This design was run with a modified .lib file in place of the original IHP SG13G2 PDK's. Gate delays, capacitances and power were changed (see the excerpt below), so these are not the results of the original IHP SG13G2. The PDK's .lef, .gds and wire RC files are unchanged.

==> src/rtl/spi_bridge_pkg.sv <==
// Shared constants and helpers for the SPI system-clock bridge.
package spi_bridge_pkg;

    localparam int          SYNC_STAGES  = 2;
    localparam int          RXRDY_STAGES = 3;
    localparam logic [63:0] TX_IDLE_DEF  = '1;

    // One extra pointer bit separates a full FIFO from an empty one.
    function automatic int fifo_ptr_w(input int depth);
        return $clog2(depth) + 1;
    endfunction

endpackage

==> src/rtl/sync_ff.sv <==
// Purpose: multi-flop synchronizer for one asynchronous bit into clk.
// Latency: STAGES clk cycles.
// Backpressure: none, free-running.
module sync_ff #(
    parameter int   STAGES  = 2,
    parameter logic RST_VAL = 1'b0
) (
    input  logic clk,
    input  logic reset,
    input  logic d,
    output logic q
);

    logic [STAGES-1:0] sr_q;

    always_ff @(posedge clk or posedge reset) begin
        if (reset) begin
            sr_q <= {STAGES{RST_VAL}};
        end else begin
            sr_q <= {sr_q[STAGES-2:0], d};
        end
    end

    assign q = sr_q[STAGES-1];

endmodule

==> src/rtl/spi_sys_bridge.sv <==
// Purpose: clk-domain side of the SPI slave core: RX word FIFO, TX hold/refill, frame pulses.
// Latency: rxRdy fall to rxValid 4-5 clk; txLoad rise to refilled txData 3-4 clk.
// Backpressure: rxValid/rxAck on read (full FIFO drops and flags); txReady low while hold is occupied.
module spi_sys_bridge
    import spi_bridge_pkg::*;
#(
    parameter int                  DATA_WDT = 8,
    parameter int                  RX_DEPTH = 4,
    parameter logic [DATA_WDT-1:0] TX_IDLE  = TX_IDLE_DEF[DATA_WDT-1:0]
) (
    input  logic                clk,
    input  logic                reset,
    input  logic                ssel,
    input  logic                rxRdy,
    input  logic [DATA_WDT-1:0] rxData,
    input  logic                txLoad,
    output logic [DATA_WDT-1:0] txData,
    output logic                rxValid,
    output logic [DATA_WDT-1:0] rxWord,
    input  logic                rxAck,
    input  logic [DATA_WDT-1:0] txWord,
    input  logic                txValid,
    output logic                txReady,
    output logic                rxOverflow,
    output logic                txUnderrun,
    output logic                frameStart,
    output logic                frameEnd
);

    localparam int PW = fifo_ptr_w(RX_DEPTH);
    localparam int AW = PW - 1;

    logic ssel_s, rxrdy_s, txload_s;
    logic ssel_q, rxrdy_q, txload_q;

    sync_ff #(.STAGES(SYNC_STAGES), .RST_VAL(1'b1)) u_sync_ssel (
        .clk(clk), .reset(reset), .d(ssel), .q(ssel_s)
    );
    // One stage deeper than ssel so a frame abort is always seen before the rxRdy fall it causes.
    sync_ff #(.STAGES(RXRDY_STAGES), .RST_VAL(1'b0)) u_sync_rxrdy (
        .clk(clk), .reset(reset), .d(rxRdy), .q(rxrdy_s)
    );
    sync_ff #(.STAGES(SYNC_STAGES), .RST_VAL(1'b0)) u_sync_txload (
        .clk(clk), .reset(reset), .d(txLoad), .q(txload_s)
    );

    always_ff @(posedge clk or posedge reset) begin
        if (reset) begin
            ssel_q   <= 1'b1;
            rxrdy_q  <= 1'b0;
            txload_q <= 1'b0;
        end else begin
            ssel_q   <= ssel_s;
            rxrdy_q  <= rxrdy_s;
            txload_q <= txload_s;
        end
    end

    logic word_evt, txload_rise;

    assign word_evt    = rxrdy_q & ~rxrdy_s & ~ssel_s & ~ssel_q;
    assign txload_rise = txload_s & ~txload_q;
    assign frameStart  = ssel_q & ~ssel_s;
    assign frameEnd    = ~ssel_q & ssel_s;

    logic [DATA_WDT-1:0] mem_q [RX_DEPTH];
    logic [PW-1:0]       wptr_q, rptr_q;
    logic                fifo_full, fifo_pop, fifo_wr;

    assign rxValid    = (wptr_q != rptr_q);
    assign fifo_full  = (wptr_q[AW] != rptr_q[AW]) && (wptr_q[AW-1:0] == rptr_q[AW-1:0]);
    assign rxWord     = mem_q[rptr_q[AW-1:0]];
    assign fifo_pop   = rxValid & rxAck;
    assign fifo_wr    = word_evt & (~fifo_full | fifo_pop);
    assign rxOverflow = word_evt & fifo_full & ~fifo_pop;

    always_ff @(posedge clk or posedge reset) begin
        if (reset) begin
            wptr_q <= '0;
            rptr_q <= '0;
            for (int i = 0; i < RX_DEPTH; i++) begin
                mem_q[i] <= '0;
            end
        end else begin
            if (fifo_wr) begin
                mem_q[wptr_q[AW-1:0]] <= rxData;
                wptr_q                <= wptr_q + PW'(1);
            end
            if (fifo_pop) begin
                rptr_q <= rptr_q + PW'(1);
            end
        end
    end

    logic [DATA_WDT-1:0] tx_data_q, tx_data_d, hold_q, hold_d;
    logic                tx_pend_q, tx_pend_d, hold_full_q, hold_full_d;
    logic                tx_accept;

    assign txReady   = ~hold_full_q;
    assign tx_accept = txValid & ~hold_full_q;
    assign txData    = tx_data_q;

    // A load edge only ever sees the old hold; a same-cycle write lands after it.
    always_comb begin
        tx_data_d   = tx_data_q;
        tx_pend_d   = tx_pend_q;
        hold_d      = hold_q;
        hold_full_d = hold_full_q;
        txUnderrun  = 1'b0;
        if (txload_rise) begin
            if (hold_full_q) begin
                tx_data_d   = hold_q;
                tx_pend_d   = 1'b1;
                hold_full_d = 1'b0;
            end else begin
                tx_data_d   = TX_IDLE;
                tx_pend_d   = 1'b0;
                txUnderrun  = ~ssel_s;
            end
        end else if (!tx_pend_q && hold_full_q) begin
            tx_data_d   = hold_q;
            tx_pend_d   = 1'b1;
            hold_full_d = 1'b0;
        end
        if (tx_accept) begin
            hold_d      = txWord;
            hold_full_d = 1'b1;
        end
    end

    always_ff @(posedge clk or posedge reset) begin
        if (reset) begin
            tx_data_q   <= TX_IDLE;
            tx_pend_q   <= 1'b0;
            hold_q      <= '0;
            hold_full_q <= 1'b0;
        end else begin
            tx_data_q   <= tx_data_d;
            tx_pend_q   <= tx_pend_d;
            hold_q      <= hold_d;
            hold_full_q <= hold_full_d;
        end
    end

endmodule

==> config.mk <==
export PLATFORM = ihp-sg13g2
export DESIGN_NAME = spi_sys_bridge
export DESIGN_NICKNAME = d
export VERILOG_FILES = /design/src/rtl/spi_bridge_pkg.sv /design/src/rtl/sync_ff.sv /design/src/rtl/spi_sys_bridge.sv
export SDC_FILE = /design/constraint.sdc
export NUM_CORES = 1
export LEC_CHECK = 0
export ABC_CLOCK_PERIOD_IN_PS = 1600
export BUFFER_PORTS_ARGS = -buffer_cell sg13g2_buf_2
export CELL_PAD_IN_SITES_DETAIL_PLACEMENT = 1
export CELL_PAD_IN_SITES_GLOBAL_PLACEMENT = 1
export CORE_MARGIN = 18
export CORE_UTILIZATION = 44
export CTS_BUF_LIST = sg13g2_buf_4 sg13g2_buf_8
export CTS_CLUSTER_DIAMETER = 60
export DETAILED_ROUTE_END_ITERATION = 8
export GPL_ROUTABILITY_DRIVEN = 0
export LIB_FILES = /design/modified/sg13g2_stdcell_typ_1p20V_25C.lib
export PLACE_DENSITY = 0.85
export SETUP_SLACK_MARGIN = 0.02
export SLEW_MARGIN = 20
export SYNTH_ARGS = -nofsm -noshare
export SYNTH_HDL_FRONTEND = slang
export SYNTH_SLANG_ARGS = --single-unit
export TNS_END_PERCENT = 50
==> constraint.sdc <==
create_clock -name clk -period 1.6 [get_ports clk]
set_input_delay 0.16 -clock clk [delete_from_list [all_inputs] [get_ports clk]]
set_output_delay 0.16 -clock clk [all_outputs]
set_load 0.05 [all_outputs]
==> ihp-sg13g2_excerpts/config.mk <==
# Some lines of ihp-sg13g2/config.mk
# The design's config.mk overrides what is set with ?=.
export DONT_USE_CELLS += \
sg13g2_lgcp_1 \
sg13g2_sighold \
sg13g2_slgcp_1 \
sg13g2_dfrbp_2
export CORE_MARGIN ?= 17.5
export PLACE_DENSITY ?= 0.65
export MIN_ROUTING_LAYER    ?= Metal2
export MAX_ROUTING_LAYER    ?= Metal5
==> ihp-sg13g2_excerpts/tech.lef <==
# Some lines of ihp-sg13g2/lef/sg13g2_tech.lef
LAYER Metal2
  TYPE ROUTING ;
  DIRECTION VERTICAL ;
  PITCH 0.48 ;
  WIDTH 0.20 ;
END Metal2
LAYER Metal3
  TYPE ROUTING ;
  DIRECTION HORIZONTAL ;
  PITCH 0.42 ;
  WIDTH 0.20 ;
END Metal3
LAYER Metal4
  TYPE ROUTING ;
  DIRECTION VERTICAL ;
  PITCH 0.48 ;
  WIDTH 0.20 ;
END Metal4
LAYER Metal5
  TYPE ROUTING ;
  DIRECTION HORIZONTAL ;
  PITCH 0.42 ;
  WIDTH 0.20 ;
END Metal5
# Some lines of ihp-sg13g2/lef/sg13g2_stdcell.lef
SITE CoreSite
  CLASS CORE ;
  SIZE 0.48 BY 3.78 ;
END CoreSite
==> ihp-sg13g2_excerpts/setRC.tcl <==
# Some lines of ihp-sg13g2/setRC.tcl
# Resistance in kohm and capacitance in pF, per um of wire. Final timing uses extracted values instead.
set_layer_rc -layer Metal2 -resistance 2.53519E-03 -capacitance 1.69121E-04
set_layer_rc -layer Metal3 -resistance 1.54329E-03 -capacitance 1.82832E-04
set_layer_rc -layer Metal4 -resistance 6.31424E-04 -capacitance 1.66454E-04
set_layer_rc -layer Metal5 -resistance 6.84051E-04 -capacitance 8.57431E-05
set_wire_rc -signal -resistance 2.07259E-03 -capacitance 1.73072E-04
set_wire_rc -clock -resistance 2.48603E-03 -capacitance 1.44812E-04
==> ihp-sg13g2_excerpts/modified/cells.lib <==
/* modified .lib: these are not the original PDK's values */
/* An excerpt, not the whole library; the values are the modified ones that the flow read. It holds,
   for a selection of cell families, the type with the most total area after synthesis of the first
   run. Some cells of the worst setup path after synthesis of the first run are included. Some of
   that path's arcs have their delay table, with only the index points near the path's slews and
   loads. Where several tables fit an arc's edges, the slowest sets its delay; tables that set no
   delay on this path are left out. Further tables are examples, with their first few index points
   only. Everything else is left out. */
/* /design/modified/sg13g2_stdcell_typ_1p20V_25C.lib (modified) */
library (sg13g2_stdcell_typ_1p20V_25C) {
  delay_model : table_lookup;
  capacitive_load_unit (1,pf);
  leakage_power_unit : "1pW";
  time_unit : "1ns";
  voltage_unit : "1V";
  input_threshold_pct_fall : 50;
  input_threshold_pct_rise : 50;
  nom_voltage : 1.2;
  output_threshold_pct_fall : 50;
  output_threshold_pct_rise : 50;
  slew_lower_threshold_pct_fall : 20;
  slew_lower_threshold_pct_rise : 20;
  slew_upper_threshold_pct_fall : 80;
  slew_upper_threshold_pct_rise : 80;
  power_lut_template (POWER_7x7ds1) {
    variable_1 : input_transition_time;
    variable_2 : total_output_net_capacitance;
  }
  lu_table_template (TIMING_DELAY_7x7ds1) {
    variable_1 : input_net_transition;
    variable_2 : total_output_net_capacitance;
  }
  power_lut_template (passive_POWER_7x1ds1) {
    variable_1 : input_transition_time;
  }
  cell (sg13g2_and4_1) {
    area : 14.5152;
    cell_leakage_power : 162.543;
    pin (X) {
      direction : "output";
      function : "(A*B*C*D)";
      timing () {
        related_pin : "A";
        timing_sense : positive_unate;
        timing_type : combinational;
        cell_rise (TIMING_DELAY_7x7ds1) {
          index_1 ("0.0186, 0.0966");
          index_2 ("0.001, 0.0234, 0.039");
          values ( \
            "0.10468, 0.180918, 0.222841", \
            "0.132351, 0.20922, 0.251068" \
          );
        }
      }
    }
    pin (A) {
      direction : "input";
      capacitance : 0.00175363;
    }
    pin (B) {
      direction : "input";
      capacitance : 0.00184688;
    }
    pin (C) {
      direction : "input";
      capacitance : 0.00184348;
    }
    pin (D) {
      direction : "input";
      capacitance : 0.00184937;
    }
  }
  cell (sg13g2_buf_4) {
    area : 14.5152;
    cell_leakage_power : 273.257;
    pin (X) {
      direction : "output";
      function : "A";
      timing () {
        related_pin : "A";
        timing_sense : positive_unate;
        timing_type : combinational;
        cell_rise (TIMING_DELAY_7x7ds1) {
          index_1 ("0.0186, 0.0966");
          index_2 ("0.001, 0.0936, 0.156");
          values ( \
            "0.0680282, 0.140613, 0.182874", \
            "0.10806, 0.18178, 0.223821" \
          );
        }
      }
    }
    pin (A) {
      direction : "input";
      capacitance : 0.003443;
    }
  }
  cell (sg13g2_dfrbpq_1) {
    area : 48.9888;
    cell_leakage_power : 454.359;
    pin (Q) {
      direction : "output";
      function : "IQ";
      timing () {
        related_pin : "CLK";
        timing_sense : non_unate;
        timing_type : rising_edge;
        cell_rise (TIMING_DELAY_7x7ds1) {
          index_1 ("0.0186, 0.0966");
          index_2 ("0.001, 0.0234");
          values ( \
            "0.159438, 0.225987", \
            "0.197761, 0.264896" \
          );
        }
      }
    }
    pin (CLK) {
      direction : "input";
      capacitance : 0.00271429;
      internal_power () {
        rise_power (passive_POWER_7x1ds1) {
          index_1 ("0.0186, 0.0966");
          values ( \
            "0.0154655, 0.0149247" \
          );
        }
      }
    }
    pin (D) {
      direction : "input";
      capacitance : 0.00139123;
    }
    pin (RESET_B) {
      direction : "input";
      capacitance : 0.00498493;
    }
    ff (IQ,IQN) {
      clear : "RESET_B'";
      clocked_on : "CLK";
      next_state : "D";
    }
  }
  cell (sg13g2_inv_1) {
    area : 5.4432;
    cell_leakage_power : 70.5636;
    pin (Y) {
      direction : "output";
      function : "!(A)";
      timing () {
        related_pin : "A";
        timing_sense : negative_unate;
        timing_type : combinational;
        cell_rise (TIMING_DELAY_7x7ds1) {
          index_1 ("0.0186, 0.0966, 0.174");
          index_2 ("0.001, 0.0234, 0.039");
          values ( \
            "0.0213873, 0.0882928, 0.133262", \
            "0.0414267, 0.132474, 0.179236", \
            "0.0514377, 0.167471, 0.219686" \
          );
        }
      }
    }
    pin (A) {
      direction : "input";
      capacitance : 0.00249468;
    }
  }
  cell (sg13g2_mux2_1) {
    area : 18.144;
    cell_leakage_power : 369.509;
    pin (X) {
      direction : "output";
      function : "(!S*A0)+(S*A1)";
      timing () {
        related_pin : "A0";
        timing_sense : positive_unate;
        timing_type : combinational;
        cell_rise (TIMING_DELAY_7x7ds1) {
          index_1 ("0.0186, 0.0966");
          index_2 ("0.001, 0.0234");
          values ( \
            "0.0956479, 0.181146", \
            "0.138643, 0.224544" \
          );
        }
      }
      internal_power () {
        related_pin : "S";
        rise_power (POWER_7x7ds1) {
          index_1 ("0.0186, 0.0966, 0.174");
          index_2 ("0.001, 0.0234, 0.039");
          values ( \
            "0.0110737, 0.011538, 0.0115715", \
            "0.0109622, 0.011403, 0.0114743", \
            "0.0109242, 0.0112786, 0.0113537" \
          );
        }
      }
    }
    pin (A0) {
      direction : "input";
      capacitance : 0.00236347;
    }
    pin (A1) {
      direction : "input";
      capacitance : 0.00245192;
    }
    pin (S) {
      direction : "input";
      capacitance : 0.00429276;
    }
  }
  cell (sg13g2_nand2_1) {
    area : 7.2576;
    cell_leakage_power : 60.1217;
    pin (Y) {
      direction : "output";
      function : "!(A*B)";
    }
    pin (A) {
      direction : "input";
      capacitance : 0.00308795;
    }
    pin (B) {
      direction : "input";
      capacitance : 0.00318659;
    }
  }
  cell (sg13g2_nand3b_1) {
    area : 12.7008;
    pin (Y) {
      direction : "output";
      function : "!(!A_N*B*C)";
      timing () {
        related_pin : "B";
        timing_sense : negative_unate;
        timing_type : combinational;
        cell_fall (TIMING_DELAY_7x7ds1) {
          index_1 ("0.0966, 0.174");
          index_2 ("0.039, 0.0648");
          values ( \
            "0.444421, 0.65911", \
            "0.490054, 0.705532" \
          );
        }
      }
    }
    pin (A_N) {
      direction : "input";
      capacitance : 0.00237814;
    }
    pin (B) {
      direction : "input";
      capacitance : 0.00318121;
    }
    pin (C) {
      direction : "input";
      capacitance : 0.00319913;
    }
  }
  cell (sg13g2_nand4_1) {
    area : 10.8864;
    pin (Y) {
      direction : "output";
      function : "!(A*B*C*D)";
      timing () {
        related_pin : "D";
        timing_sense : negative_unate;
        timing_type : combinational;
        cell_rise (TIMING_DELAY_7x7ds1) {
          index_1 ("0.6408, 1.263");
          index_2 ("0.001, 0.0234");
          values ( \
            "0.209053, 0.450306", \
            "0.266719, 0.6058" \
          );
        }
      }
    }
    pin (A) {
      direction : "input";
      capacitance : 0.003072;
    }
    pin (B) {
      direction : "input";
      capacitance : 0.00322106;
    }
    pin (C) {
      direction : "input";
      capacitance : 0.0032411;
    }
    pin (D) {
      direction : "input";
      capacitance : 0.00320929;
    }
  }
  cell (sg13g2_nor4_2) {
    area : 21.7728;
    cell_leakage_power : 279.349;
    pin (Y) {
      direction : "output";
      function : "!(A+B+C+D)";
      timing () {
        related_pin : "A";
        timing_sense : negative_unate;
        timing_type : combinational;
        cell_rise (TIMING_DELAY_7x7ds1) {
          index_1 ("0.0186, 0.0966");
          index_2 ("0.001, 0.0468, 0.078");
          values ( \
            "0.135669, 0.471059, 0.696003", \
            "0.166725, 0.502786, 0.728538" \
          );
        }
      }
    }
    pin (A) {
      direction : "input";
      capacitance : 0.0040888;
    }
    pin (B) {
      direction : "input";
      capacitance : 0.00405918;
    }
    pin (C) {
      direction : "input";
      capacitance : 0.00402716;
    }
    pin (D) {
      direction : "input";
      capacitance : 0.00392912;
    }
  }
  cell (sg13g2_o21ai_1) {
    area : 9.072;
    cell_leakage_power : 149.435;
    pin (Y) {
      direction : "output";
      function : "!((A1+A2)*B1)";
      timing () {
        related_pin : "A1";
        timing_sense : negative_unate;
        timing_type : combinational;
        cell_rise (TIMING_DELAY_7x7ds1) {
          index_1 ("0.0186, 0.0966");
          index_2 ("0.001, 0.0234");
          values ( \
            "0.0528048, 0.176665", \
            "0.0753252, 0.202265" \
          );
        }
      }
    }
    pin (A1) {
      direction : "input";
      capacitance : 0.00306811;
    }
    pin (A2) {
      direction : "input";
      capacitance : 0.00303995;
    }
    pin (B1) {
      direction : "input";
      capacitance : 0.00292076;
    }
  }
  cell (sg13g2_or4_1) {
    area : 14.5152;
    cell_leakage_power : 157.618;
    pin (X) {
      direction : "output";
      function : "(A+B+C+D)";
      timing () {
        related_pin : "A";
        timing_sense : positive_unate;
        timing_type : combinational;
        cell_rise (TIMING_DELAY_7x7ds1) {
          index_1 ("0.0186, 0.0966, 0.174");
          index_2 ("0.001, 0.0234");
          values ( \
            "0.064848, 0.131703", \
            "0.106205, 0.172913", \
            "0.134783, 0.202677" \
          );
        }
      }
    }
    pin (A) {
      direction : "input";
      capacitance : 0.00248434;
    }
    pin (B) {
      direction : "input";
      capacitance : 0.00239726;
    }
    pin (C) {
      direction : "input";
      capacitance : 0.00236581;
    }
    pin (D) {
      direction : "input";
      capacitance : 0.002287;
    }
  }
  cell (sg13g2_xnor2_1) {
    area : 14.5152;
    cell_leakage_power : 196.715;
    pin (Y) {
      direction : "output";
      function : "!(A^B)";
      timing () {
        related_pin : "B";
        timing_sense : positive_unate;
        timing_type : combinational;
        when : "A";
        cell_rise (TIMING_DELAY_7x7ds1) {
          index_1 ("0.0186, 0.0966, 0.174, 0.3294");
          index_2 ("0.001, 0.0234, 0.039");
          values ( \
            "0.0925778, 0.183459, 0.241677", \
            "0.13645, 0.22938, 0.28814", \
            "0.165483, 0.259629, 0.318671", \
            "0.206493, 0.304035, 0.362792" \
          );
        }
      }
      internal_power () {
        related_pin : "B";
        rise_power (POWER_7x7ds1) {
          index_1 ("0.0186, 0.0966");
          index_2 ("0.001, 0.0234");
          values ( \
            "0.0102615, 0.0102189", \
            "0.00982654, 0.0100299" \
          );
        }
      }
    }
    pin (A) {
      direction : "input";
      capacitance : 0.0047223;
    }
    pin (B) {
      direction : "input";
      capacitance : 0.00427418;
    }
  }
}
# results with the modified .lib
* Cells and area after synthesis of the first run, for the excerpt's cell types
** Instances and area
- dfrbpq_1 :: count 66, area of all instances 3233.3 µm²
- mux2_1 :: count 40, area of all instances 725.8 µm²
- xnor2_1 :: count 8, area of all instances 116.1 µm²
- nand2_1 :: count 12, area of all instances 87.1 µm²
- inv_1 :: count 15, area of all instances 81.6 µm²
- o21ai_1 :: count 8, area of all instances 72.6 µm²
- buf_4 :: count 4, area of all instances 58.1 µm²
- nor4_2 :: count 2, area of all instances 43.5 µm²
- and4_1 :: count 2, area of all instances 29.0 µm²
- or4_1 :: count 2, area of all instances 29.0 µm²
- nand3b_1 :: count 1, area of all instances 12.7 µm²
- nand4_1 :: count 1, area of all instances 10.9 µm²
- types not in the excerpt (10) :: count 28, area of all instances 482.6 µm²
- total :: count 189, area of all instances 4982.3 µm²

* Slew, load and delay along the worst setup path after synthesis of the first run
OpenSTA, ideal clock, no wires.
** Start of the path
- Kind :: reg2reg
- Launch clock arrival :: 0.0000 ns
** Arc by arc
- dfrbpq_1 :: timing arc CLK to Q, edges rise to rise, input slew 0.0000 ns, output load 0.0149 pF, cell delay 0.1916 ns, arrival at the output 0.1916 ns
- xnor2_1 :: timing arc B to Y, edges rise to rise, input slew 0.0720 ns, output load 0.0052 pF, cell delay 0.1398 ns, arrival at the output 0.3313 ns
- nand3b_1 :: timing arc B to Y, edges rise to fall, input slew 0.1094 ns, output load 0.0592 pF, cell delay 0.6201 ns, arrival at the output 0.9514 ns
- nand4_1 :: timing arc D to Y, edges fall to rise, input slew 0.6928 ns, output load 0.0043 pF, cell delay 0.2505 ns, arrival at the output 1.2020 ns
- xnor2_1 :: timing arc B to Y, edges rise to rise, input slew 0.2082 ns, output load 0.0014 pF, cell delay 0.1761 ns, arrival at the output 1.3781 ns
** End of the path
- Data arrival time :: 1.3781 ns
- Required time :: 1.4550 ns
- Setup slack :: 0.0769 ns

# results with the modified .lib
==> run metrics, run 1 <==
worst-case reg-to-reg path depth=5; post-synthesis cell type count=22; Rows=27; Hold EP=hold_q[2]; Hold Path Depth=2; final wirelength=8210 µm; first-pass GRT wire length=roughly 13000 µm; Cell Area, Synth=4980 µm²; routed vias/inst=6.01; CP max stage cell=mux4_1; Post-Synthesis Cells=189; setup_tns=0 ps; Yosys top cell by area=dfrbpq_1; initial antenna violation count=0; share of cells above drive strength 1=24.4%; post-synthesis sequential area ratio=about two thirds; critical path peak fanout=7; Tmin final=around 1400 ps; share of the synthesized area in the top cell type=64.9%; CTS clk-pin slew, worst paths=~30 ps; Tapcells=0; area grow syn2layout=19.8%; Leak=464 nW; most frequent cells in the layout=dfrbpq_1 (66), buf_2 (47), mux2_1 (40), inv_1 (29), buf_1 (17); Post-Place Cells=245; Multi-input gate area=approximately 1600 µm²; Comb power frac=23.9%; Clk pwr share=18.1%; Sink Count=66; Setup Buffers After CTS=0; failing checks=fanout limit; unrepaired setup endpoints after global routing=false; Layout fillers=634; period utilization=about nine tenths; largest net degree at the start of global routing=17; FF-to-FF Start=rxrdy_q; vias=around 1700; io pins=45; Top delay family on crit path=buffers and inverters; Switching Power=0.00162 W; clock buffer depth=2; Hold Fails Final Rpt=0; CP max stage delay=310 ps; Layout Nets=290; Starting Density=46.0%; CP Class=flop to output port; Reg power frac=~58%; largest cells by area after synthesis=dfrbpq_1 (65%), mux2_1 (15%), mux4_1 (6.1%); total gr overflow=0; hold path start=txWord[2]; max-fanout violation count=1; Die H=roughly 140 µm; TritonCTS clock tree=done; vias in the first global route=~1900; final setup violation count=0; Cell Count, Final, Fillers Out=about 280; GRT Total Usage=under 10%; drt first pass iters=4; Req. time, crit path=between 1000 and 1500 ps; IO buf count=44; crit path capture type=output port; FF-to-FF End=mem_q[1]; Util after Layout=about 55%; Sw Share=20.3%; Chip Width=~140 µm; worst-margin pin slew=316 ps; Max-slew headroom=87.4%; worst skew pair latency=310 ps; fmax=between 700 and 800 MHz; worst hold-check path type=primary input to flop; Synth warnings=1; Synth Net Count=212; antenna fix cells=0; Post-DP HPWL=6070 µm; clock tree root buffer cell=buf_4; Hold WS=between 60 and 70 ps; PD cells=1340 nW/µm²; worst vdd ir=10.7 mV; Post-DRT Antenna Nets=0; Buf/Inv on CP=3; maxcap violations=0; WL/cell=29.4 µm; Clock Skew=2.25 ps; Worst EP arrival=roughly 1300 ps; syn avg cell area=roughly 26 µm²; die area=20300 µm²; status=complete, but fails checks; CP startpoint kind=flop; crit-path cells=buf_2, buf_4, mux4_1, buf_2; commonest non-fill, non-tap cell in the layout=dfrbpq_1; Final Max Slew Viols=0; Reg area=3230 µm²; Int Pwr=around 0.0064 W; flops & latches, synth=66; # H-tree levels=4; drt drc=0; most frequent CP cell=buf_2; total clock buffers created by CTS=17; worst reg2reg setup slack=190 ps; Core Area=approximately 11000 µm²; Iter 0 DRT Violations=84
## cells in the mapped netlist
library cell  instances
nand3_1               3
xnor2_1               8
mux2_1               40
nor3_1                2
buf_1                 5
nand2_1              12
nor4_2                2
nand3b_1              1
buf_4                 4
or4_1                 2
mux4_1                8
o21ai_1               8
xor2_1                1
and4_1                2
dfrbpq_1             66
nor2_1                2
nand4_1               1
nor2b_2               1
nand2b_1              3
and2_1                1
nor2b_1               2
inv_1                15
## stage by stage
| stage | power, W | setup slack [ps] | instance area, µm² |
|---|---|---|---|
| 2_1_floorplan | 0.00608 | 47.7 | 4980 |
| 3_3_place_gp | 0.00651 | 281 | 5440 |
| 3_5_place_dp | 0.00657 | 190 | 5440 |
| 4_1_cts | 0.00804 | 58.0 | 5970 |
| 5_1_grt | 0.00828 | 57.3 | 5970 |
| 6_report | 0.00799 | 175 | 5970 |
## worst max-delay path by stage
stage	cells after the start	startpoint	slack [ps]	endpoint
floorplan	1	reset	50	hold_full_q
global placement	4	rptr_q[0]	280	rxWord[2]
detailed placement	5	rxrdy_q	190	mem_q[24]
CTS	4	rptr_q[0]	60	rxWord[5]
global route	3	wptr_q[0]	60	rxValid
finish	4	rptr_q[0]	170	rxWord[5]
## flip-flops by register name (all words and copies together) (netlist names)
register            cells
hold_full_q             1
hold_q                  8
mem_q                  32
rptr_q                  3
rxrdy_q                 1
ssel_q                  1
txData                  8
tx_pend_q               1
txload_q                1
u_sync_rxrdy.sr_q       3
u_sync_ssel.sr_q        2
u_sync_txload.sr_q      2
wptr_q                  3
## cells by family after synthesis
group,Yosys count,synth area share (%)
flops,66,64.9
mux,48,20.7
simple gates,34,6.81
buf+inv,24,3.53
xor+xnor,9,2.62
compound gates,8,1.46
## final cells by class
type	count	share of cell area, %
clock inverters	14	1.28
flip-flops and latches	66	54.2
multi-input cells	99	26.4
repair buffers	68	10.3
inverters	15	1.37
clock buffers	17	6.57
## power by group through the flow
stage	Sequential, W	Clock (W)	Combinational [W]
after CTS	0.00465	0.00146	0.00193
after global routing	0.00470	0.00155	0.00203
after floorplan	0.00458	0	0.00150
after global placement	0.00464	0	0.00186
after detailed placement	0.00467	0	0.00190
final	0.00464	0.00144	0.00191
## repair_timing
| item | in CTS | in global routing |
|---|---|---|
| hold buffers | 3 | 0 |
| resized for setup | 2 | 1 |
| endpoints found under the hold margin | 3 | 0 |
| pin swaps | 0 | 0 |
| endpoints found under the setup margin | 4 | 3 |
## metal layers
layer | global-route usage [%] | vias up | part of all wire [%] | routed length, µm
Metal1 | - | 885 | - | -
Metal2 | 15.6 | 787 | 53 | 4390
Metal3 | 9.40 | 4 | 46 | 3800
Metal4 | 0 | 0 | 0.19 | 16
Metal5 | 0 | - | 0 | 0
Power figures use the tool's default switching activity.
==> run 2, diff against run 1 <==
--- a/config.mk
+++ b/config.mk
@@ -15,8 +15,9 @@
 export CTS_CLUSTER_DIAMETER = 60
 export DETAILED_ROUTE_END_ITERATION = 8
 export GPL_ROUTABILITY_DRIVEN = 0
+export GPL_TIMING_DRIVEN = 0
 export LIB_FILES = /design/modified/sg13g2_stdcell_typ_1p20V_25C.lib
-export PLACE_DENSITY = 0.85
+export PLACE_DENSITY = 0.9
 export SETUP_SLACK_MARGIN = 0.02
 export SLEW_MARGIN = 20
 export SYNTH_ARGS = -nofsm -noshare
# results with the modified .lib
==> run 2 against run 1 <==
The flow still finishes with violations (fanout limit). Critical path depth increased by 1. Utilization rose by 0.44 points. Sequential power is essentially flat. Combinational power about the same. Wire length grew 5.3%. Count of clock-buffer cells in the layout unchanged. Clock skew increased by 0.55 ps.
==> run metrics, run 2 (synthesized netlist as in run 1, its figures left out) <==
Largest Register=mem_q; first-pass GRT wire length=about 14000 µm; worst hold-check path type=primary input to flop; largest net degree at the start of global routing=17; Hold Fails Final Rpt=0; Chip Width=142 µm; Layout fillers=653; antenna fix cells=0; Tmin final=1490 ps; # H-tree levels=4; clock tree root buffer cell=buf_4; Metal3 routed WL=3680 µm; Worst EP arrival=1330 ps; FF-to-FF End=mem_q[3]; CP startpoint kind=flop; clock buffer depth=2; critical path peak fanout=7; Int Pwr=0.00637 W; total clock buffers created by CTS=17; Die H=142 µm; Rows=27; Final WS setup=107 ps; Sink Count=66; dpl ws=71.2 ps; Iter 0 DRT Violations=78; final setup violation count=0; maxcap violations=0; crit-path cells=xnor2_1, and4_1, buf_1, and4_1, buf_2; Comb power frac=between 20% and 30%; commonest non-fill, non-tap cell in the layout=dfrbpq_1; total power=0.00803 W; Final Max Slew Viols=0; initial antenna violation count=0; Tapcells=0; die area=20300 µm²; TritonCTS clock tree=done; Post-DP HPWL=6250 µm; PD cells=about 1300 nW/µm²; worst skew pair latency=310 ps; hold path start=txWord[5]; worst-margin pin slew=309 ps; unrepaired setup endpoints after global routing=true; Clk pwr share=18.0%; worst reg2reg setup slack=190 ps; Leak=455 nW; routed vias/inst=5.96; WL/cell=30.7 µm; crit path capture type=output port; fmax=roughly 670 MHz; total gr overflow=0; CP max stage delay=about 230 ps; failing checks=fanout limit; Starting Density=46.0%; CP Class=flop to output port; Reg power frac=between 50% and 60%; Switching Power=approximately 0.0017 W; Crit. Startpoint=wptr_q[0]; most frequent cells in the layout=dfrbpq_1 (66), buf_2 (45), mux2_1 (40), inv_1 (29), buf_1 (18); number of flip-flops in the largest register=32; final wirelength=8650 µm; Worst Setup EP=rxOverflow; CP max stage cell=dfrbpq_1; Clock Skew=2.80 ps; GRT Total Usage=6.38%; FF-to-FF Start=wptr_q[0]; Metal4 WL=121 µm; Post-DRT Antenna Nets=0; status=complete, but fails checks; drt drc=0; drt first pass iters=4; vias in the first global route=1946; io pins=45; max-fanout violation count=1; worst vdd ir=between 8 and 9 mV; worst-case reg-to-reg path depth=7; Core Area=10800 µm²; period utilization=about 93%; Max-slew headroom=between 80% and 90%; Hold Path Depth=2; vias=1680; most frequent CP cell=and4_1; area grow syn2layout=20.8%; Layout Nets=293; Metal2 Wirelength=roughly 4800 µm; CTS clk-pin slew, worst paths=30 ps; Sw Share=20.7%; IO buf count=44; Req. time, crit path=1440 ps; share of cells above drive strength 1=between 20% and 30%
==> run 2: final cells by class <==
type,count,area (µm²),area share (%)
inverters,15,81.6,1.36
clock inverters,14,76.2,1.27
plain buffers,9,94.3,1.57
clock buffers,17,392,6.51
multi-input cells,99,1570,26.1
repair buffers,62,566,9.41
flip-flops and latches,66,3230,53.7
==> run 2: stage by stage <==
step | std cells | hold slack [ps] | util (%) | TNS (ps) | area [µm²]
4_1_cts | 282 | 53.4 | 55.5 | 0 | 6010
2_1_floorplan | 189 | 187 | - | 0 | 4980
5_1_grt | 282 | 47.6 | 55.6 | -26.9 | 6020
3_3_place_gp | 233 | 188 | 49.7 | -25970 | 5380
6_report | 282 | 67.1 | 55.6 | 0 | 6020
3_5_place_dp | 248 | 188 | 50.7 | 0 | 5490
==> run 2: power groups by stage <==
stage / logic (W) / registers, W / clock network, W
floorplan: 0.00150 / 0.00458 / 0
global placement: 0.00186 / 0.00465 / 0
detailed placement: 0.00194 / 0.00467 / 0
CTS: 0.00197 / 0.00464 / 0.00148
global route: 0.00209 / 0.00470 / 0.00155
finish: 0.00194 / 0.00464 / 0.00145
==> run 2: how the worst min path moves through the flow <==
stage	endpoint	slack [ps]
after detailed placement	u_sync_rxrdy.sr_q[1]	190
after global placement	u_sync_ssel.sr_q[1]	190
after floorplan	u_sync_rxrdy.sr_q[1]	190
after global routing	hold_q[5]	50
final	hold_q[5]	70
after CTS	hold_q[5]	50
==> run 2: worst max-delay path, delay by kind of cell (launching register included) <==
| family | cells | cell delay (ps) |
|---|---|---|
| buffers and inverters | 2 | 270 |
| DFF | 1 | 230 |
| and+or+nand+nor | 2 | 340 |
| xor gates and xnor gates | 1 | 190 |
==> run 2: per-layer routing <==
layer / vias up / share of wire (%) / track usage [%]
Metal1: 893 / - / -
Metal2: 771 / 56 / 16.6
Metal3: 16 / 43 / 9.70
Metal4: 0 / 1.4 / 0
Metal5: - / 0 / 0
==> run 2: timing repair <==
| item | in CTS | in global routing |
|---|---|---|
| setup buffers | 0 | 0 |
| gates cloned | 0 | 0 |
| gates resized for setup | 1 | 2 |
| endpoints found under the setup margin | 6 | 15 |
| hold endpoints to repair | 3 | 0 |
| hold buffers | 3 | 0 |
==> run 3, diff against run 2 <==
==> constraint.sdc (replaced) <==
create_clock -name clk -period 1.6 [get_ports clk]
set_input_delay 0.32 -clock clk [delete_from_list [all_inputs] [get_ports clk]]
set_output_delay 0.32 -clock clk [all_outputs]
set_load 0.05 [all_outputs]
# results with the modified .lib
==> run 3 against run 2 <==
The run still ends with fanout limit unresolved. Cell count increased by 2.5%. Wire length up 0.10%. Sequential share of layout area fell by 0.59 points. Worst setup slack got worse by 34 ps. Critical path type unchanged. Critical endpoint unchanged. Largest cell class unchanged.
==> run metrics, run 3 (synthesized netlist as in run 1, its figures left out) <==
worst-margin pin slew=between 200 and 300 ps; Layout Nets=300; io pins=45; crit-path cells=xnor2_1, and4_1, buf_8, and4_1, buf_8; maxcap violations=0; period utilization=95.5%; Clk pwr share=17.7%; TritonCTS clock tree=done; Hold WS=94.8 ps; failing checks=fanout limit; Hold Fails Final Rpt=0; FF-to-FF End=mem_q[6]; Core Area=about 11000 µm²; FF-to-FF Start=wptr_q[0]; CP max stage delay=approximately 210 ps; total clock buffers created by CTS=17; Hold Path Depth=1; Final Max Slew Viols=0; hold path start=rxRdy; final wirelength=just under 9000 µm; unrepaired setup endpoints after global routing=true; CP startpoint kind=flop; CTS clk-pin slew, worst paths=30 ps; Reg power frac=57.0%; Hold EP=u_sync_rxrdy.sr_q[0]; antenna fix cells=0; WL/cell=30.0 µm; worst reg2reg setup slack=110 ps; Max-slew headroom=88.1%; IO buf count=44; Final WS setup=72.7 ps; Tapcells=0; # H-tree levels=4; setup_tns=0 ps; worst-case reg-to-reg path depth=8; Sw Share=20.5%; number of flip-flops in the largest register=32; drt first pass iters=4; dpl ws=103 ps; total power=0.00817 W; Util after Layout=roughly 56%; Iter 0 DRT Violations=95; Post-DP HPWL=between 6000 and 7000 µm; Tmin final=1530 ps; worst hold-check path type=primary input to flop; Starting Density=46.0%; CP Class=flop to output port; Die H=roughly 140 µm; Int Pwr=0.00649 W; max-fanout violation count=1; Clock Skew=2.88 ps; Req. time, crit path=1280 ps; worst skew pair latency=310 ps; Sink Count=66; GRT Total Usage=6.12%; Largest Register=mem_q; vias in the first global route=1891; Leak=449 nW; PD cells=1340 nW/µm²; most frequent cells in the layout=dfrbpq_1 (61), buf_2 (45), mux2_1 (40), inv_1 (28), buf_1 (25); Rows=27; clock tree root buffer cell=buf_4; die area=20300 µm²; initial antenna violation count=0; worst vdd ir=8.40 mV; Comb power frac=approximately a quarter; final setup violation count=0; Chip Width=142 µm; share of cells above drive strength 1=between 20% and 30%; first-pass GRT wire length=13200 µm; drt drc=0; status=complete, but fails checks; largest net degree at the start of global routing=17; CP max stage cell=dfrbpq_2; fmax=655 MHz; Worst EP arrival=about 1200 ps; crit path capture type=output port; Switching Power=between 0.0015 and 0.002 W; area grow syn2layout=22.4%; critical path peak fanout=6; routed vias/inst=5.94; clock buffer depth=2; Post-DRT Antenna Nets=0; total gr overflow=0; vias=1717; hold buffer count at cts=0; commonest non-fill, non-tap cell in the layout=dfrbpq_1
-- run 3: cell types whose count changed in the layout (fill, tap and decap cells not counted), sizes merged --
cell	change
buf	+10
dlygate4sd3	-3
-- run 3: per-stage QoR --
stage / instance area [µm²] / std cells
floorplan: 4980 / 189
global placement: 5380 / 233
detailed placement: 5500 / 249
CTS: 6010 / 282
global route: 6100 / 289
finish: 6100 / 289
-- run 3: per-layer routing --
| metal | part of all wire (%) | routed length (µm) | up-vias | global-route usage (%) |
|---|---|---|---|---|
| Metal5 | 0 | 0 | - | 0 |
| Metal4 | 0.44 | 38 | 0 | 0 |
| Metal3 | 43 | 3680 | 8 | 9.04 |
| Metal2 | 57 | 4940 | 806 | 16.3 |
| Metal1 | - | - | 903 | - |
-- run 3: layout make-up --
| cell class | count | area (µm²) |
|---|---|---|
| inverters | 15 | 83.5 |
| clock buffers | 17 | 392 |
| repair buffers | 69 | 621 |
| clock inverters | 14 | 76.2 |
| flip-flops and latches | 66 | 3240 |
| multi-input cells | 99 | 1570 |
| plain buffers | 9 | 112 |
| fillers | 637 | 4730 |
-- run 3: timing repair --
item / in CTS / in global routing
setup buffers: 2 / 7
hold endpoints to repair: 0 / 0
setup endpoints to repair: 7 / 8
pin swaps: 1 / 4
gates resized for setup: 7 / 9
gates cloned: 0 / 0
-- run 3: power groups by stage --
stage	Clock [W]	Combinational, W	Sequential, W
2_1_floorplan	0	0.00150	0.00458
3_3_place_gp	0	0.00186	0.00464
3_5_place_dp	0	0.00193	0.00467
4_1_cts	0.00146	0.00200	0.00465
5_1_grt	0.00155	0.00220	0.00471
6_report	0.00144	0.00207	0.00465
-- run 3: critical path: cells and delay by family, from the launching register on --
kind | cells | cell delay (ps)
flops | 1 | 210
simple gates | 2 | 360
buf+inv | 2 | 170
xor+xnor | 1 | 160
-- run 3: worst max-delay path by stage --
| stage | startpoint | end | slack (ps) | cells past startpoint |
|---|---|---|---|---|
| 3_3_place_gp | reset | u_sync_rxrdy.sr_q[0] | 200 | 2 |
| 5_1_grt | wptr_q[1] | rxValid | -20 | 6 |
| 6_report | wptr_q[0] | rxOverflow | 70 | 5 |
| 4_1_cts | rptr_q[0] | rxWord[4] | 30 | 4 |
| 2_1_floorplan | wptr_q[0] | rptr_q[2] | 80 | 4 |
| 3_5_place_dp | rptr_q[0] | rxWord[4] | 100 | 4 |
